$ cat src/rtl/hyperbus_pkg.sv
// Shared types for the HyperBus transmit beat generator: FSM states and the
// per-lane DDR byte pair that is handed to the output cells each clock.
package hyperbus_pkg;

  typedef enum logic [2:0] {
    IDLE,
    CA,
    LAT,
    DATA_LO,
    DATA_HI
  } state_t;

  localparam int CA_BEATS = 3;
  localparam logic [1:0] CA_LAST = 2'(CA_BEATS - 1);

  // d0 is driven in the clock-high half, d1 in the clock-low half
  typedef struct packed {
    logic [7:0] d0;
    logic [7:0] d1;
    logic       rwds0;
    logic       rwds1;
  } beat_t;

  function automatic beat_t make_beat(input logic [7:0] d0, input logic [7:0] d1,
                                      input logic rwds0, input logic rwds1);
    beat_t b;
    b.d0    = d0;
    b.d1    = d1;
    b.rwds0 = rwds0;
    b.rwds1 = rwds1;
    return b;
  endfunction

endpackage

$ cat src/rtl/hyperbus_tx_beat.sv
// Turns a HyperBus transaction (CA, latency, write words) into one registered
// DDR beat per clock for the PHY output cells; reads stop after the CA phase.
module hyperbus_tx_beat
  import hyperbus_pkg::*;
#(
  parameter int LAT_W = 4,
  parameter int LEN_W = 16
) (
  input  logic             clk_i,
  input  logic             rst_ni,
  input  logic             trans_valid_i,
  output logic             trans_ready_o,
  input  logic [47:0]      trans_ca_i,
  input  logic             trans_write_i,
  input  logic [LAT_W-1:0] trans_lat_i,
  input  logic [LEN_W-1:0] trans_len_i,
  input  logic             wdata_valid_i,
  output logic             wdata_ready_o,
  input  logic [31:0]      wdata_i,
  input  logic [3:0]       wstrb_i,
  output logic [7:0]       dq_d0_o,
  output logic [7:0]       dq_d1_o,
  output logic             rwds_d0_o,
  output logic             rwds_d1_o,
  output logic             dq_oe_o,
  output logic             rwds_oe_o,
  output logic             busy_o,
  output logic             done_o,
  output logic             underrun_o
);

  state_t           state;
  beat_t            beat_q;
  logic [31:0]      ca_lo;
  logic [1:0]       ca_idx;
  logic             is_write;
  logic [LAT_W-1:0] lat_cnt;
  logic [LEN_W-1:0] len_cnt;
  logic [15:0]      hold_data;
  logic [1:0]       hold_mask;
  logic             trans_ready_q;
  logic             wdata_ready_q;
  logic             dq_oe_q;
  logic             rwds_oe_q;
  logic             busy_q;
  logic             done_q;
  logic             underrun_q;

  // Handshake flags are registered from the next state so they line up with
  // the state the FSM actually sits in during the following cycle.
  always_ff @(posedge clk_i or negedge rst_ni) begin
    if (!rst_ni) begin
      state         <= IDLE;
      beat_q        <= '0;
      ca_lo         <= '0;
      ca_idx        <= '0;
      is_write      <= 1'b0;
      lat_cnt       <= '0;
      len_cnt       <= '0;
      hold_data     <= '0;
      hold_mask     <= '0;
      trans_ready_q <= 1'b0;
      wdata_ready_q <= 1'b0;
      dq_oe_q       <= 1'b0;
      rwds_oe_q     <= 1'b0;
      busy_q        <= 1'b0;
      done_q        <= 1'b0;
      underrun_q    <= 1'b0;
    end else begin
      done_q <= 1'b0;
      case (state)
        IDLE: begin
          if (trans_ready_q && trans_valid_i) begin
            beat_q        <= make_beat(trans_ca_i[47:40], trans_ca_i[39:32], 1'b0, 1'b0);
            dq_oe_q       <= 1'b1;
            rwds_oe_q     <= 1'b0;
            ca_lo         <= trans_ca_i[31:0];
            ca_idx        <= 2'd1;
            is_write      <= trans_write_i;
            lat_cnt       <= trans_lat_i;
            len_cnt       <= trans_len_i;
            underrun_q    <= 1'b0;
            trans_ready_q <= 1'b0;
            busy_q        <= 1'b1;
            state         <= CA;
          end else begin
            beat_q        <= '0;
            dq_oe_q       <= 1'b0;
            rwds_oe_q     <= 1'b0;
            trans_ready_q <= 1'b1;
            busy_q        <= 1'b0;
          end
        end

        CA: begin
          if (ca_idx == CA_LAST) begin
            beat_q <= make_beat(ca_lo[15:8], ca_lo[7:0], 1'b0, 1'b0);
            if (!is_write || (len_cnt == '0 && lat_cnt == '0)) begin
              done_q        <= 1'b1;
              trans_ready_q <= 1'b1;
              busy_q        <= 1'b0;
              state         <= IDLE;
            end else if (lat_cnt != '0) begin
              state <= LAT;
            end else begin
              wdata_ready_q <= 1'b1;
              state         <= DATA_LO;
            end
          end else begin
            beat_q <= make_beat(ca_lo[31:24], ca_lo[23:16], 1'b0, 1'b0);
            ca_idx <= ca_idx + 2'd1;
          end
        end

        LAT: begin
          beat_q    <= '0;
          dq_oe_q   <= 1'b0;
          rwds_oe_q <= 1'b0;
          lat_cnt   <= lat_cnt - LAT_W'(1);
          if (lat_cnt == LAT_W'(1)) begin
            if (len_cnt == '0) begin
              done_q        <= 1'b1;
              trans_ready_q <= 1'b1;
              busy_q        <= 1'b0;
              state         <= IDLE;
            end else begin
              wdata_ready_q <= 1'b1;
              state         <= DATA_LO;
            end
          end
        end

        // The bus cannot stall, so a missing word becomes a fully masked pair
        DATA_LO: begin
          dq_oe_q       <= 1'b1;
          rwds_oe_q     <= 1'b1;
          wdata_ready_q <= 1'b0;
          state         <= DATA_HI;
          if (wdata_valid_i) begin
            beat_q    <= make_beat(wdata_i[15:8], wdata_i[7:0], ~wstrb_i[1], ~wstrb_i[0]);
            hold_data <= wdata_i[31:16];
            hold_mask <= ~wstrb_i[3:2];
          end else begin
            beat_q     <= make_beat(8'h00, 8'h00, 1'b1, 1'b1);
            hold_data  <= '0;
            hold_mask  <= 2'b11;
            underrun_q <= 1'b1;
          end
        end

        DATA_HI: begin
          beat_q  <= make_beat(hold_data[15:8], hold_data[7:0], hold_mask[1], hold_mask[0]);
          len_cnt <= len_cnt - LEN_W'(1);
          if (len_cnt == LEN_W'(1)) begin
            done_q        <= 1'b1;
            trans_ready_q <= 1'b1;
            busy_q        <= 1'b0;
            state         <= IDLE;
          end else begin
            wdata_ready_q <= 1'b1;
            state         <= DATA_LO;
          end
        end

        default: state <= IDLE;
      endcase
    end
  end

  assign trans_ready_o = trans_ready_q;
  assign wdata_ready_o = wdata_ready_q;
  assign dq_d0_o       = beat_q.d0;
  assign dq_d1_o       = beat_q.d1;
  assign rwds_d0_o     = beat_q.rwds0;
  assign rwds_d1_o     = beat_q.rwds1;
  assign dq_oe_o       = dq_oe_q;
  assign rwds_oe_o     = rwds_oe_q;
  assign busy_o        = busy_q;
  assign done_o        = done_q;
  assign underrun_o    = underrun_q;

endmodule
$ cat config.mk
export PLATFORM = asap7
export DESIGN_NAME = hyperbus_tx_beat
export DESIGN_NICKNAME = d
export VERILOG_FILES = /design/src/rtl/hyperbus_pkg.sv /design/src/rtl/hyperbus_tx_beat.sv
export SDC_FILE = /design/constraint.sdc
export NUM_CORES = 1
export LEC_CHECK = 0
export ABC_AREA = 1
export BUFFER_PORTS_ARGS = -buffer_cell BUFx2_ASAP7_75t_R
export CORE_MARGIN = 1
export CORE_UTILIZATION = 40
export CORNER = BC
export DETAILED_ROUTE_END_ITERATION = 16
export GPL_TIMING_DRIVEN = 0
export HOLD_SLACK_MARGIN = 10.0
export PLACE_DENSITY = 0.62
export SLEW_MARGIN = 5
export SYNTH_ARGS = -nofsm -noshare
export SYNTH_HDL_FRONTEND = slang
export SYNTH_SLANG_ARGS = --single-unit
export TNS_END_PERCENT = 100
$ cat constraint.sdc
# times in ps, capacitances in fF
create_clock -name clk_i -period 520 [get_ports clk_i]
set_clock_uncertainty 10 [all_clocks]
set_input_delay 104 -clock clk_i [delete_from_list [all_inputs] [get_ports clk_i]]
set_output_delay 104 -clock clk_i [all_outputs]
set_load 1 [all_outputs]
======== After elaboration in Yosys (flattened, before gate mapping) ========
Cells that the tools add are included.
operators by class
  add/subtract/negate cells ............... 3
  reductions and logical operators ........ 26
  muxes and demuxes ....................... 53
  bitwise logic cells ..................... 3
  equal/unequal tests ..................... 19
operator list
  cell                   count
  $pmux 18 s5            1
  $mux 18                3
  $mux 16                2
  $pmux 16 s2            1
  $mux 1                 26
  $ne 2x2->1 const B     12
  $eq 16x1->1 const B    1
  $logic_not 16->1       1
  $sub 16x1->16 const B  1
  $pmux 3 s5             1
  $mux 2                 6
  $pmux 1 s4             3
  $reduce_bool 4->1      3
  $reduce_bool 2->1      5
  $mux 3                 3
  $reduce_and 3->1       3
  $pmux 4 s2             1
  $reduce_and 7->1       1
  $eq 3x2->1 const B     2
  $pmux 1 s3             2
  $reduce_and 2->1       3
  $reduce_and 6->1       1
  $reduce_bool 5->1      1
  $eq 4x1->1 const B     1
  other kinds (17)       20
word-level totals
  logic and storage cells ................. 123
  register bits ........................... 101
  output and inout bits ................... 25
  input port bits ......................... 109

======== Depth between registers and ports, before layout ========
Gate-level depths: netlist of the first run.
  depth in word-level cells ............... 6
  mapped depth ............................ 10
  depth with buffers taken out ............ 9

======== Least setup slack after synthesis of the first run ========
OpenSTA, ideal clock, no wires.
  path type ............................... input -> register
  start ................................... in trans_valid_i
  end ..................................... reg len_cnt[15]
  library setup time ...................... 14.9 ps
  cell stages on the path ................. 8
  required time ........................... 495.1 ps
  slack ................................... 284.2 ps
  buffers on the path ..................... 3
  data arrival time ....................... 210.9 ps
  cells stage by stage .................... NAND2x2 -> AO21x1 -> BUFx6f -> INVx2 -> BUFx6f -> BUFx6f -> AO21x1 -> NAND2x1
between the ends
  cells in the longest elaborated chain, start to end .. 3
ends and longest elaborated chain
  what                        RTL line                 text
  from (decl)                 hyperbus_tx_beat.sv:11   input logic trans_valid_i,
  $logic_and 1x1->1           hyperbus_tx_beat.sv:73   if (trans_ready_q && trans_valid_i) begin
  $ne 2x2->1 (no line)        --
  $reduce_and 2->1 (no line)  --
  to (signal assigned)        hyperbus_tx_beat.sv:81   len_cnt <= trans_len_i;
  to (signal assigned)        hyperbus_tx_beat.sv:153  len_cnt <= len_cnt - LEN_W'(1);
  to (decl)                   hyperbus_tx_beat.sv:38   logic [LEN_W-1:0] len_cnt;
No other way between the ends.
A chain may end at the register's enable or synchronous reset.

======== Final worst setup path of the first run ========
  start ................................... reg trans_ready_q (netlist: trans_ready_o)
  end ..................................... out trans_ready_o
RTL lines
  what                    RTL line                text
  from (decl)             hyperbus_tx_beat.sv:41  logic trans_ready_q;
  from (signal assigned)  hyperbus_tx_beat.sv:62  trans_ready_q <= 1'b0;
  from (signal assigned)  hyperbus_tx_beat.sv:83  trans_ready_q <= 1'b0;
  from (signal assigned)  hyperbus_tx_beat.sv:90  trans_ready_q <= 1'b1;
  to (decl)               hyperbus_tx_beat.sv:12  output logic trans_ready_o,
No word-level cell between the ends.

==> results.toml, run 1 <==
[timing]
fin_crit_sh_pct = 46.42
tightest_slew_ps = 129.5
report.final.setup_viol = 0
slew_headroom_pct = 59.55
slew_viol_final = 0
max_freq_ghz = 4.143
rsz0062_at_grt = "false"
finalHoldViolCount = 0
setup_ws_ps = 278.6
finalCriticalPeriod_ps = 241.4
setup-tns-final_ps = 0
whs_ps = 30.15

[synthesis]
synth_flop_cell = "DFFASRHQNx1"
synthSimpleGateAreaFrac_pct = 19.78
synth_fa_ha_area_share_pct = 0
yosysTopAreaCell = "DFFASRHQNx1"
netlist_instances = 616
yosysUniqueCellTypes = 35
yosysTopAreaCellShare_pct = 45.49
yosysMostFrequentCell = "DFFASRHQNx1"
async_flop_share_pct = 100.0
synth_commonest_cells = "DFFASRHQNx1 (101), INVx1 (96), AO21x1 (76), NOR2x1 (56), NAND2x1 (51)"
synth_comb_area_leader = "compound AO/OA/AOI/OAI gates"
ys_seq_elements = 101
synth_compound_area_share_pct = 25.22
yosys_warnings = 1
syn_area_sq_um = 84.17
synth_xor_area_share_pct = 0.5716
synth_area_leaders = "DFFASRHQNx1 (45%), AO21x1 (7.9%), NOR2x1 (5.8%)"
ys_seq_area_share_pct = 45.49
syn_area_per_cell_sq_um = 0.1366

[clock_network]
cts_root_buf = "BUFx4"
cts_hold_buf = 0
cts_made_buffers = 9
clock_path_buffers = 2
clock-sinks = 101
cts_resized = 0
clock_latency_ps = 52
clkTransAtPathRegs_ps = 25
htreeDepth = 3
tritoncts = "done"
post-cts-setup-buffers = 0

[floorplan]
pin_count = 134
initial_core_util_pct = 40.64
die_area_sq_um = 272.4
core_area_sq_um = 207.1
die_w_um = 16.51
die_y_um = 16.51
rows = 53

[critical_path]
r2r_cells = 6
worstSetupEndpointType = "output pin"
r2r_end = "ca_idx[1]$_DFFE_PN0P_"
max_stage_delay_ps = 45
path_max_fanout = 3
start_kind = "register"
r2r_start = "state[0]$_DFFE_PN0P_"
crit_type = "register to output pin"
crit_chain = "INVx2, BUFx2"
arrival_ps = 127
crit_family = "flip-flops"
slowest_stage = "DFFASRHQNx1"
r2r_slack_ps = 286
cp_data_required_time_ps = 406
crit_buf_inv = 2

[cells_and_area]
area_delta_synth_final_pct = 24.23
antennaDiodeCount = 0
nets = 971
layout-drive-gt1-share_pct = 25.84
fin_util_pct = 50.49
final_cells = 973
fin_area_sq_um = 104.6

[placed_design]
io_buffers = 133
dp_hpwl_um = 1651
routabilityCongestion = 0.5936
placed_area_sq_um = 102.0
dpl_worst_slack_ps = 257.7
dpl.cell_count = 957

[routing]
drc = 0
drtIter0Drc = 187
wl_um = 2122
vias = 6591
wire_per_inst_um = 2.181
dr.pass1.iters = 4
drtAntennaViolNets = 0
routed_via_density = 6.774

[grt]
grt.total_usage_pct = 9.586
overflow = 0
grt_max_degree = 38
grt_pass1_vias = 6196
grt_pass1_wl_um = 3229

[min_path]
min-delay-start = "hold_mask[0]$_DFFE_PN0P_"
hold_end = "hold_mask[0]$_DFFE_PN0P_"
holdPathStages = 1
min_path_type = "register to register"

[power]
power.density_mw_per_mm2 = 14460
vdd_ir_drop_max_mv = 3.069
power.static_leakage_nw = 49.06
total_power_mw = 1.512

[flow_run]
max_cap_violations = 0

[outcome]
status = "finished, final reports clean"
## worst reg2reg max path, stage by stage (launching register included)
cell and delay, ps:
DFFASRHQNx1 61, NAND2x2 28, NOR2x1 31, NAND2x1 28, INVx2 23, NOR2x1 22, OA21x2 21
## worst max-delay path by stage
| stage | cells past startpoint | to | from | slack, ps |
|---|---|---|---|---|
| global placement | 9 | len_cnt[15]$_DFFE_PN0P_ | trans_valid_i | 258 |
| CTS | 2 | trans_ready_o | trans_ready_o$_DFFE_PN0P_ | 276 |
| finish | 2 | trans_ready_o | trans_ready_o$_DFFE_PN0P_ | 279 |
| detailed placement | 9 | len_cnt[7]$_DFFE_PN0P_ | trans_valid_i | 258 |
| floorplan | 8 | len_cnt[15]$_DFFE_PN0P_ | trans_valid_i | 284 |
| global route | 2 | trans_ready_o | trans_ready_o$_DFFE_PN0P_ | 273 |
## registers in the layout, indices dropped and copies added, names as in the netlist, 2 cells and up
name and count:
dq_d1_o 8, hold_data 16, dq_d0_o 8, ca_idx 2, len_cnt 16, hold_mask 2
state 3, lat_cnt 4, ca_lo 32
## metal layers
metal	GRT usage, %	share of wire [%]	routed length [um]
M7	0	0	0
M6	0	0	0
M5	2.917	4.1	88
M4	3.283	12	252
M3	18.27	46	984
M2	22.72	38	796
## placed cells by master (no fill, tap or decap)
cell,n
INVx5,3
OAI22x1,6
NOR3x1,1
BUFx4f,1
AO22x1,21
NAND3x1,3
CKINVDCx8,1
AO221x1,9
OR3x1,1
OR2x2,2
OR4x1,1
AND2x2,12
INVx1,96
NOR2x2,2
BUFx6f,5
NAND2x2,4
BUFx4,9
OA21x2,9
INVx3,1
BUFx2,155
AOI21x1,26
DFFASRHQNx1,101
AO32x1,16
BUFx3,3
OAI21x1,20
AND4x1,1
NOR2x1,56
CKINVDCx6p67,3
AND3x1,47
AO21x1,76
XOR2x2,2
AND2x4,1
INVx4,1
NAND2x1,51
AOI211x1,1
BUFx16f,2
XNOR2x2,1
INVx2,7
AOI22x1,9
TIEHIx1,101
## area by class of cell
| type | instances | area (sq um) |
|---|---|---|
| timing repair buffer | 135 | 10.34 |
| tap | 106 | 3.091 |
| clock inverter | 7 | 1.677 |
| fill | 1153 | 102.5 |
| clock buffer | 9 | 0.9185 |
| sequential | 101 | 38.29 |
| tie | 101 | 4.418 |
| buffer | 31 | 2.712 |
| inverter | 105 | 4.768 |
| multi-input combinational | 378 | 38.36 |
## kinds of logic (layout without fill, tap and decap cells)
| kind of cell | after synthesis | count (layout) |
|---|---|---|
| simple gates | 182 | 182 |
| other cells | 1 | 101 |
| buf+inv | 136 | 287 |
| flops | 101 | 101 |
| compound gates | 193 | 193 |
| xor+xnor | 3 | 3 |
## where the power goes
part,internal [mW],switching (mW)
combinational,0.342,0.444
clock,0.0570,0.122
sequential,0.459,0.0875
total,0.858,0.653
Power figures use the tool's default switching activity.
==> inputs of run 2 (changes only) <==
clock period = 228 ps   (was 520 ps; I/O delays follow)
==> run 2 against run 1 <==
  * Core utilization increased by 5.3 points
  * Sequential share of layout area decreased by 3.5 points
  * Worst setup slack got worse by 270 ps
  * First-iteration DRC count decreased by 4.3%
  * Clock power increased by 130%
  * Sequential cell count unchanged
  * Total power increased by 130%
  * Critical path type is now register to register
  * Critical endpoint is now dq_d1_o[6]$_DFFE_PN0P_
  * Largest cell class unchanged
  * Largest power group unchanged
  * Highest routed layer unchanged
==> results.toml, run 2 (synthesis gave the netlist of run 1 again) <==
[timing]
rsz0062_at_grt = "false"
tightest_slew_ps = 131.8
setup-tns-final_ps = 0
slew_headroom_pct = 58.82
fin_crit_sh_pct = 97.01
finalCriticalPeriod_ps = 221.2
report.final.setup_viol = 0
whs_ps = 11.07
max_freq_ghz = 4.521
slew_viol_final = 0
finalHoldViolCount = 0

[cells_and_area]
nFillCells = 1130
largest_reg_flops = 32
antennaDiodeCount = 0
final_cells = 1120
nets = 1118
fin_area_sq_um = 115.5
reg_top3 = "ca_lo: 32 flops, hold_data: 16 flops, len_cnt: 16 flops"
area_delta_synth_final_pct = 37.19
multi_input_area_sq_um = 38.42
layout-drive-gt1-share_pct = 36.69
largest-register = "ca_lo"
layout_commonest_cell = "BUFx2"
layout_common_cells = "BUFx2 (293), DFFASRHQNx1 (101), TIEHIx1 (101)"
regArea_sq_um = 38.29

[power]
sw_frac_of_total_pct = 42.86
p_int_mw = 2.027
power.density_mw_per_mm2 = 30720
pwr-share-clk_pct = 11.6
seq_power_share_pct = 35.0
vdd_ir_drop_max_mv = 7.194
power.static_leakage_nw = 56.01
p_switching_mw = 1.520
combPwrFrac_pct = 53.4

[routing]
wire_per_inst_um = 1.989
routed_via_density = 6.431
vias = 7203
drtAntennaViolNets = 0
drtIter0Drc = 179
drc = 0
wl_um = 2228
dr.pass1.iters = 4

[clock_network]
htreeDepth = 3
clock_path_buffers = 2
cts_made_buffers = 9
clock_latency_ps = 52
clock-sinks = 101
clkTransAtPathRegs_ps = 26
tritoncts = "done"
cts_root_buf = "BUFx4"

[grt]
grt_max_degree = 38
grt_pass1_vias = 6953
overflow = 0
grt.total_usage_pct = 10.11
grt_pass1_wl_um = 3439

[floorplan]
die_area_sq_um = 272.4
pin_count = 134
rows = 53
die_y_um = 16.51
core_area_sq_um = 207.1
initial_core_util_pct = 40.64
die_w_um = 16.51

[placed_design]
dpl.cell_count = 957
io_buffers = 133
dp_hpwl_um = 1651
routabilityCongestion = 0.5936
placed_area_sq_um = 102.0

[critical_path]
cp_data_required_time_ps = 257
path_max_fanout = 10
start_kind = "register"
r2r_cells = 9
worstSetupEndpointType = "register"
arrival_ps = 250
crit_type = "register to register"

[min_path]
min_path_type = "input port to register"
holdPathStages = 4

[flow_run]
max_cap_violations = 0

[outcome]
status = "finished, final reports clean"
[run 2: critical path, cell delays in order (launching register included)]
cell and delay (ps):
DFFASRHQNx1 58, NAND2x2 25, NOR2x2 13, INVx2 13, NAND3x1 11, OR2x2 21
INVx3 13, BUFx6f 20, NAND2x1 10, AOI21x1 9
[run 2: cell type report]
class | instances | share of cell area, %
Buffer | 31 | 2.361
Clock buffer | 9 | 0.7955
Clock inverter | 7 | 1.452
Inverter | 105 | 4.129
Multi-Input combinational cell | 378 | 33.27
Sequential cell | 101 | 33.16
Tap cell | 106 | 2.677
Tie cell | 101 | 3.826
Timing Repair Buffer | 282 | 18.33
[run 2: path summary, 6_finish.rpt]
| path | startpoint | endpoint | slack (ps) |
|---|---|---|---|
| min in group asynchronous | rst_ni | dq_d1_o[1]$_DFFE_PN0P_ | 13 |
| worst min-delay path | wdata_i[0] | dq_d1_o[0]$_DFFE_PN0P_ | 11 |
| max in group asynchronous | rst_ni | hold_data[15]$_DFFE_PN0P_ | 119 |
| worst min register to register | hold_mask[0]$_DFFE_PN0P_ | hold_mask[0]$_DFFE_PN0P_ | 30 |
| worst max register to register | state[1]$_DFFE_PN0P_ | dq_d1_o[6]$_DFFE_PN0P_ | 7 |
| worst max-delay path | state[1]$_DFFE_PN0P_ | dq_d1_o[6]$_DFFE_PN0P_ | 7 |
[run 2: layer usage]
layer | wire, um | GRT usage, % | share of wire, % | up-vias
M1 | - | - | - | 2735
M2 | 805 | 22.97 | 36 | 3894
M3 | 1080 | 20.40 | 48 | 487
M4 | 255 | 3.195 | 11 | 87
M5 | 87 | 2.887 | 3.9 | 0
M6 | 0 | 0 | 0 | 0
M7 | 0 | 0 | 0 | -
[run 2: power by group through the flow]
| stage | clock, mW | sequential [mW] | combinational [mW] |
|---|---|---|---|
| global route | 0.432 | 1.26 | 1.98 |
| CTS | 0.415 | 1.24 | 1.86 |
| finish | 0.410 | 1.24 | 1.89 |
| floorplan | 0 | 1.24 | 1.46 |
| detailed placement | 0 | 1.27 | 1.78 |
| global placement | 0 | 1.27 | 1.76 |
[run 2: per-stage QoR]
step	util, %	power (mW)	setup WS, ps
final	55.76	3.547	6.818
after global routing	55.76	3.673	0.7004
after CTS	55.43	3.522	1.083
after detailed placement	49.24	3.051	0.1890
after global placement	48.93	3.029	3.622
after floorplan	-	2.709	23.36
[run 2: repair_timing]
action	CTS	global route
hold buffers	138	1
pin swaps	0	2
setup endpoints to repair	5	12
gates resized for setup	2	0
hold endpoints to repair	115	1
setup buffers	1	7
==> inputs of run 3 (changes only) <==
ABC_AREA = default   (was 1)
==> run 3 against run 2 <==
  * Final cell count shrank 8.9%
  * Core utilization grew 0.31 points
  * Maximum frequency shrank 1.3%
  * Hold slack gained 1.2 ps
  * First-iteration DRC count shrank 12%
  * Total power shrank 70%
  * Register-to-register slack lost 3 ps
  * Count of clock-buffer cells in the layout grew 1
  * Critical path depth shrank 4
  * Sequential share of layout area grew 2.2 points
  * Critical path type unchanged
  * Largest cell class is now registers
==> results.toml, run 3 <==
[clock_network]
cts_root_buf = "BUFx4"
clock_path_buffers = 2
cts_made_buffers = 9
htreeDepth = 3
tritoncts = "done"
clkTransAtPathRegs_ps = 23
clock-sinks = 101
clock_latency_ps = 51

[timing]
finalCriticalPeriod_ps = 224.1
rsz0062_at_grt = "false"
whs_ps = 12.22
report.final.setup_viol = 0
finalHoldViolCount = 0
max_freq_ghz = 4.461
tightest_slew_ps = 63.42
slew_viol_final = 0
fin_crit_sh_pct = 98.31
slew_headroom_pct = 80.18

[floorplan]
pin_count = 134
rows = 51
die_w_um = 16.12
die_area_sq_um = 259.7
initial_core_util_pct = 41.23
core_area_sq_um = 193.3
die_y_um = 16.12

[critical_path]
slowest_stage = "DFFASRHQNx1"
cp_data_required_time_ps = 255
max_stage_delay_ps = 56
startpoint = "len_cnt[1]$_DFFE_PN0P_"
crit_family = "simple AND/OR/NAND/NOR gates"
cpMostUsedCell = "AND4x2"
path_max_fanout = 8
crit_type = "register to register"
crit_buf_inv = 0
arrival_ps = 252
crit_chain = "AND4x2, AND4x2, OA211x2, AND3x2, OA21x2"
worstSetupEndpointType = "register"
start_kind = "register"
r2r_start = "len_cnt[1]$_DFFE_PN0P_"

[synthesis]
synth_commonest_cells = "DFFASRHQNx1 (101), AO21x1 (71), INVx1 (70), NOR2x1 (44), AND3x1 (31)"
netlist_instances = 545
async_flop_share_pct = 100.0
yosys_warnings = 1
yosysMostFrequentCell = "DFFASRHQNx1"
synth_area_leaders = "DFFASRHQNx1 (48%), AO21x1 (7.8%), NOR2x1 (4.8%)"
syn_area_sq_um = 79.71
syn_area_per_cell_sq_um = 0.1463
ys_seq_elements = 101
yosysUniqueCellTypes = 38
synth_flop_cell = "DFFASRHQNx1"
yosysTopAreaCellShare_pct = 48.03
yosysTopAreaCell = "DFFASRHQNx1"
ys_seq_area_share_pct = 48.03

[cells_and_area]
layout_common_cells = "BUFx2 (267), DFFASRHQNx1 (101), TIEHIx1 (101)"
largest-register = "ca_lo"
nFillCells = 1081
largest_reg_flops = 32
nets = 1022
area_delta_synth_final_pct = 36.00
reg_top3 = "ca_lo: 32 flops, hold_data: 16 flops, len_cnt: 16 flops"
layout_commonest_cell = "BUFx2"
antennaDiodeCount = 0
layout-drive-gt1-share_pct = 42.59

[placed_design]
routabilityCongestion = 0.5904
io_buffers = 133
dp_hpwl_um = 1594

[routing]
wl_um = 2183
wl_m2_um = 825
drtIter0Drc = 158
wire_per_inst_um = 2.140
drc = 0
routed_via_density = 6.847
drtAntennaViolNets = 0
dr.pass1.iters = 4
dr_wl_m4_um = 225
wl_m3_um = 1036
vias = 6984

[grt]
grt_max_degree = 44
overflow = 0
grt_pass1_wl_um = 3344
grt.total_usage_pct = 10.10
grt_pass1_vias = 6470

[power]
power.density_mw_per_mm2 = 9878
total_power_mw = 1.071
vdd_ir_drop_max_mv = 3.731
power.static_leakage_nw = 60.51

[flow_run]
max_cap_violations = 0

[min_path]
min-delay-start = "trans_ca_i[39]"
min_path_type = "input port to register"

[outcome]
status = "finished, final reports clean"
-- run 3: final timing paths --
path / to / slack (ps) / cells past startpoint
max in group asynchronous: ca_lo[16]$_DFFE_PN0P_ / 139 / 5
worst max register to register: trans_ready_o$_DFFE_PN0P_ / 4 / 5
worst min register to register: dq_d0_o[7]$_DFFE_PN0P_ / 29 / 1
worst min-delay path: dq_d1_o[7]$_DFFE_PN0P_ / 12 / 4
min in group asynchronous: hold_data[12]$_DFFE_PN0P_ / 15 / 4
worst max-delay path: trans_ready_o$_DFFE_PN0P_ / 4 / 5
-- run 3: layer usage --
metal  GRT usage (%)  part of all wire, %
M7                 0                    0
M3             19.55                   47
M4             2.340                   10
M6                 0                    0
M5             3.409                  4.4
M2             24.26                   38
-- run 3: area by class of cell --
cell class                 instances  area (sq um)  share of cell area, %
timing repair buffer             258         19.45                  17.94
buffer                            33         3.018                  2.784
tap                              102         2.974                  2.744
clock buffer                      10         1.094                  1.009
tie                              101         4.418                  4.075
sequential                       101         38.29                  35.32
multi-input combinational        338         35.47                  32.72
inverter                          71         3.135                  2.892
clock inverter                     6        0.5540                 0.5111
-- run 3: worst reg2reg max path: cells and delay by family, from the launching register on --
| kind | cells | stage delay [ps] |
|---|---|---|
| and+or+nand+nor | 3 | 104 |
| DFF | 1 | 56 |
| AOI/OAI and AO/OA | 2 | 41 |
-- run 3: report_power, final --
part	internal [mW]	switching (mW)
combinational	0.0964	0.0730
sequential	0.515	0.00591
clock	0.134	0.246
total	0.746	0.325
-- run 3: cells by family (layout without fill, tap and decap cells) --
group	count (synthesis)	in the layout	synth area share [%]
buffers and inverters	105	378	7.682
AO/OA/AOI/OAI	186	186	26.74
other	1	101	0.05487
flip-flops	101	101	48.03
AND/OR/NAND/NOR	152	152	17.49
-- run 3: timing repair --
action,CTS,global route
resized for setup,1,6
hold buffers,113,5
setup buffers,3,2
endpoints found under the hold margin,89,5
setup endpoints to repair,10,29
-- run 3: per-stage QoR --
| step | cells | TNS, ps | cell area [sq um] | util [%] | setup WS [ps] |
|---|---|---|---|---|---|
| global placement | 880 | -16.37 | 96.75 | 50.05 | -4.498 |
| CTS | 1013 | 0 | 107.6 | 55.65 | 1.574 |
| finish | 1020 | 0 | 108.4 | 56.07 | 3.852 |
| global route | 1020 | 0 | 108.4 | 56.07 | 0.1398 |
| detailed placement | 882 | -13.68 | 97.41 | 50.38 | -3.636 |
| floorplan | 645 | 0 | 84.08 | - | 16.86 |
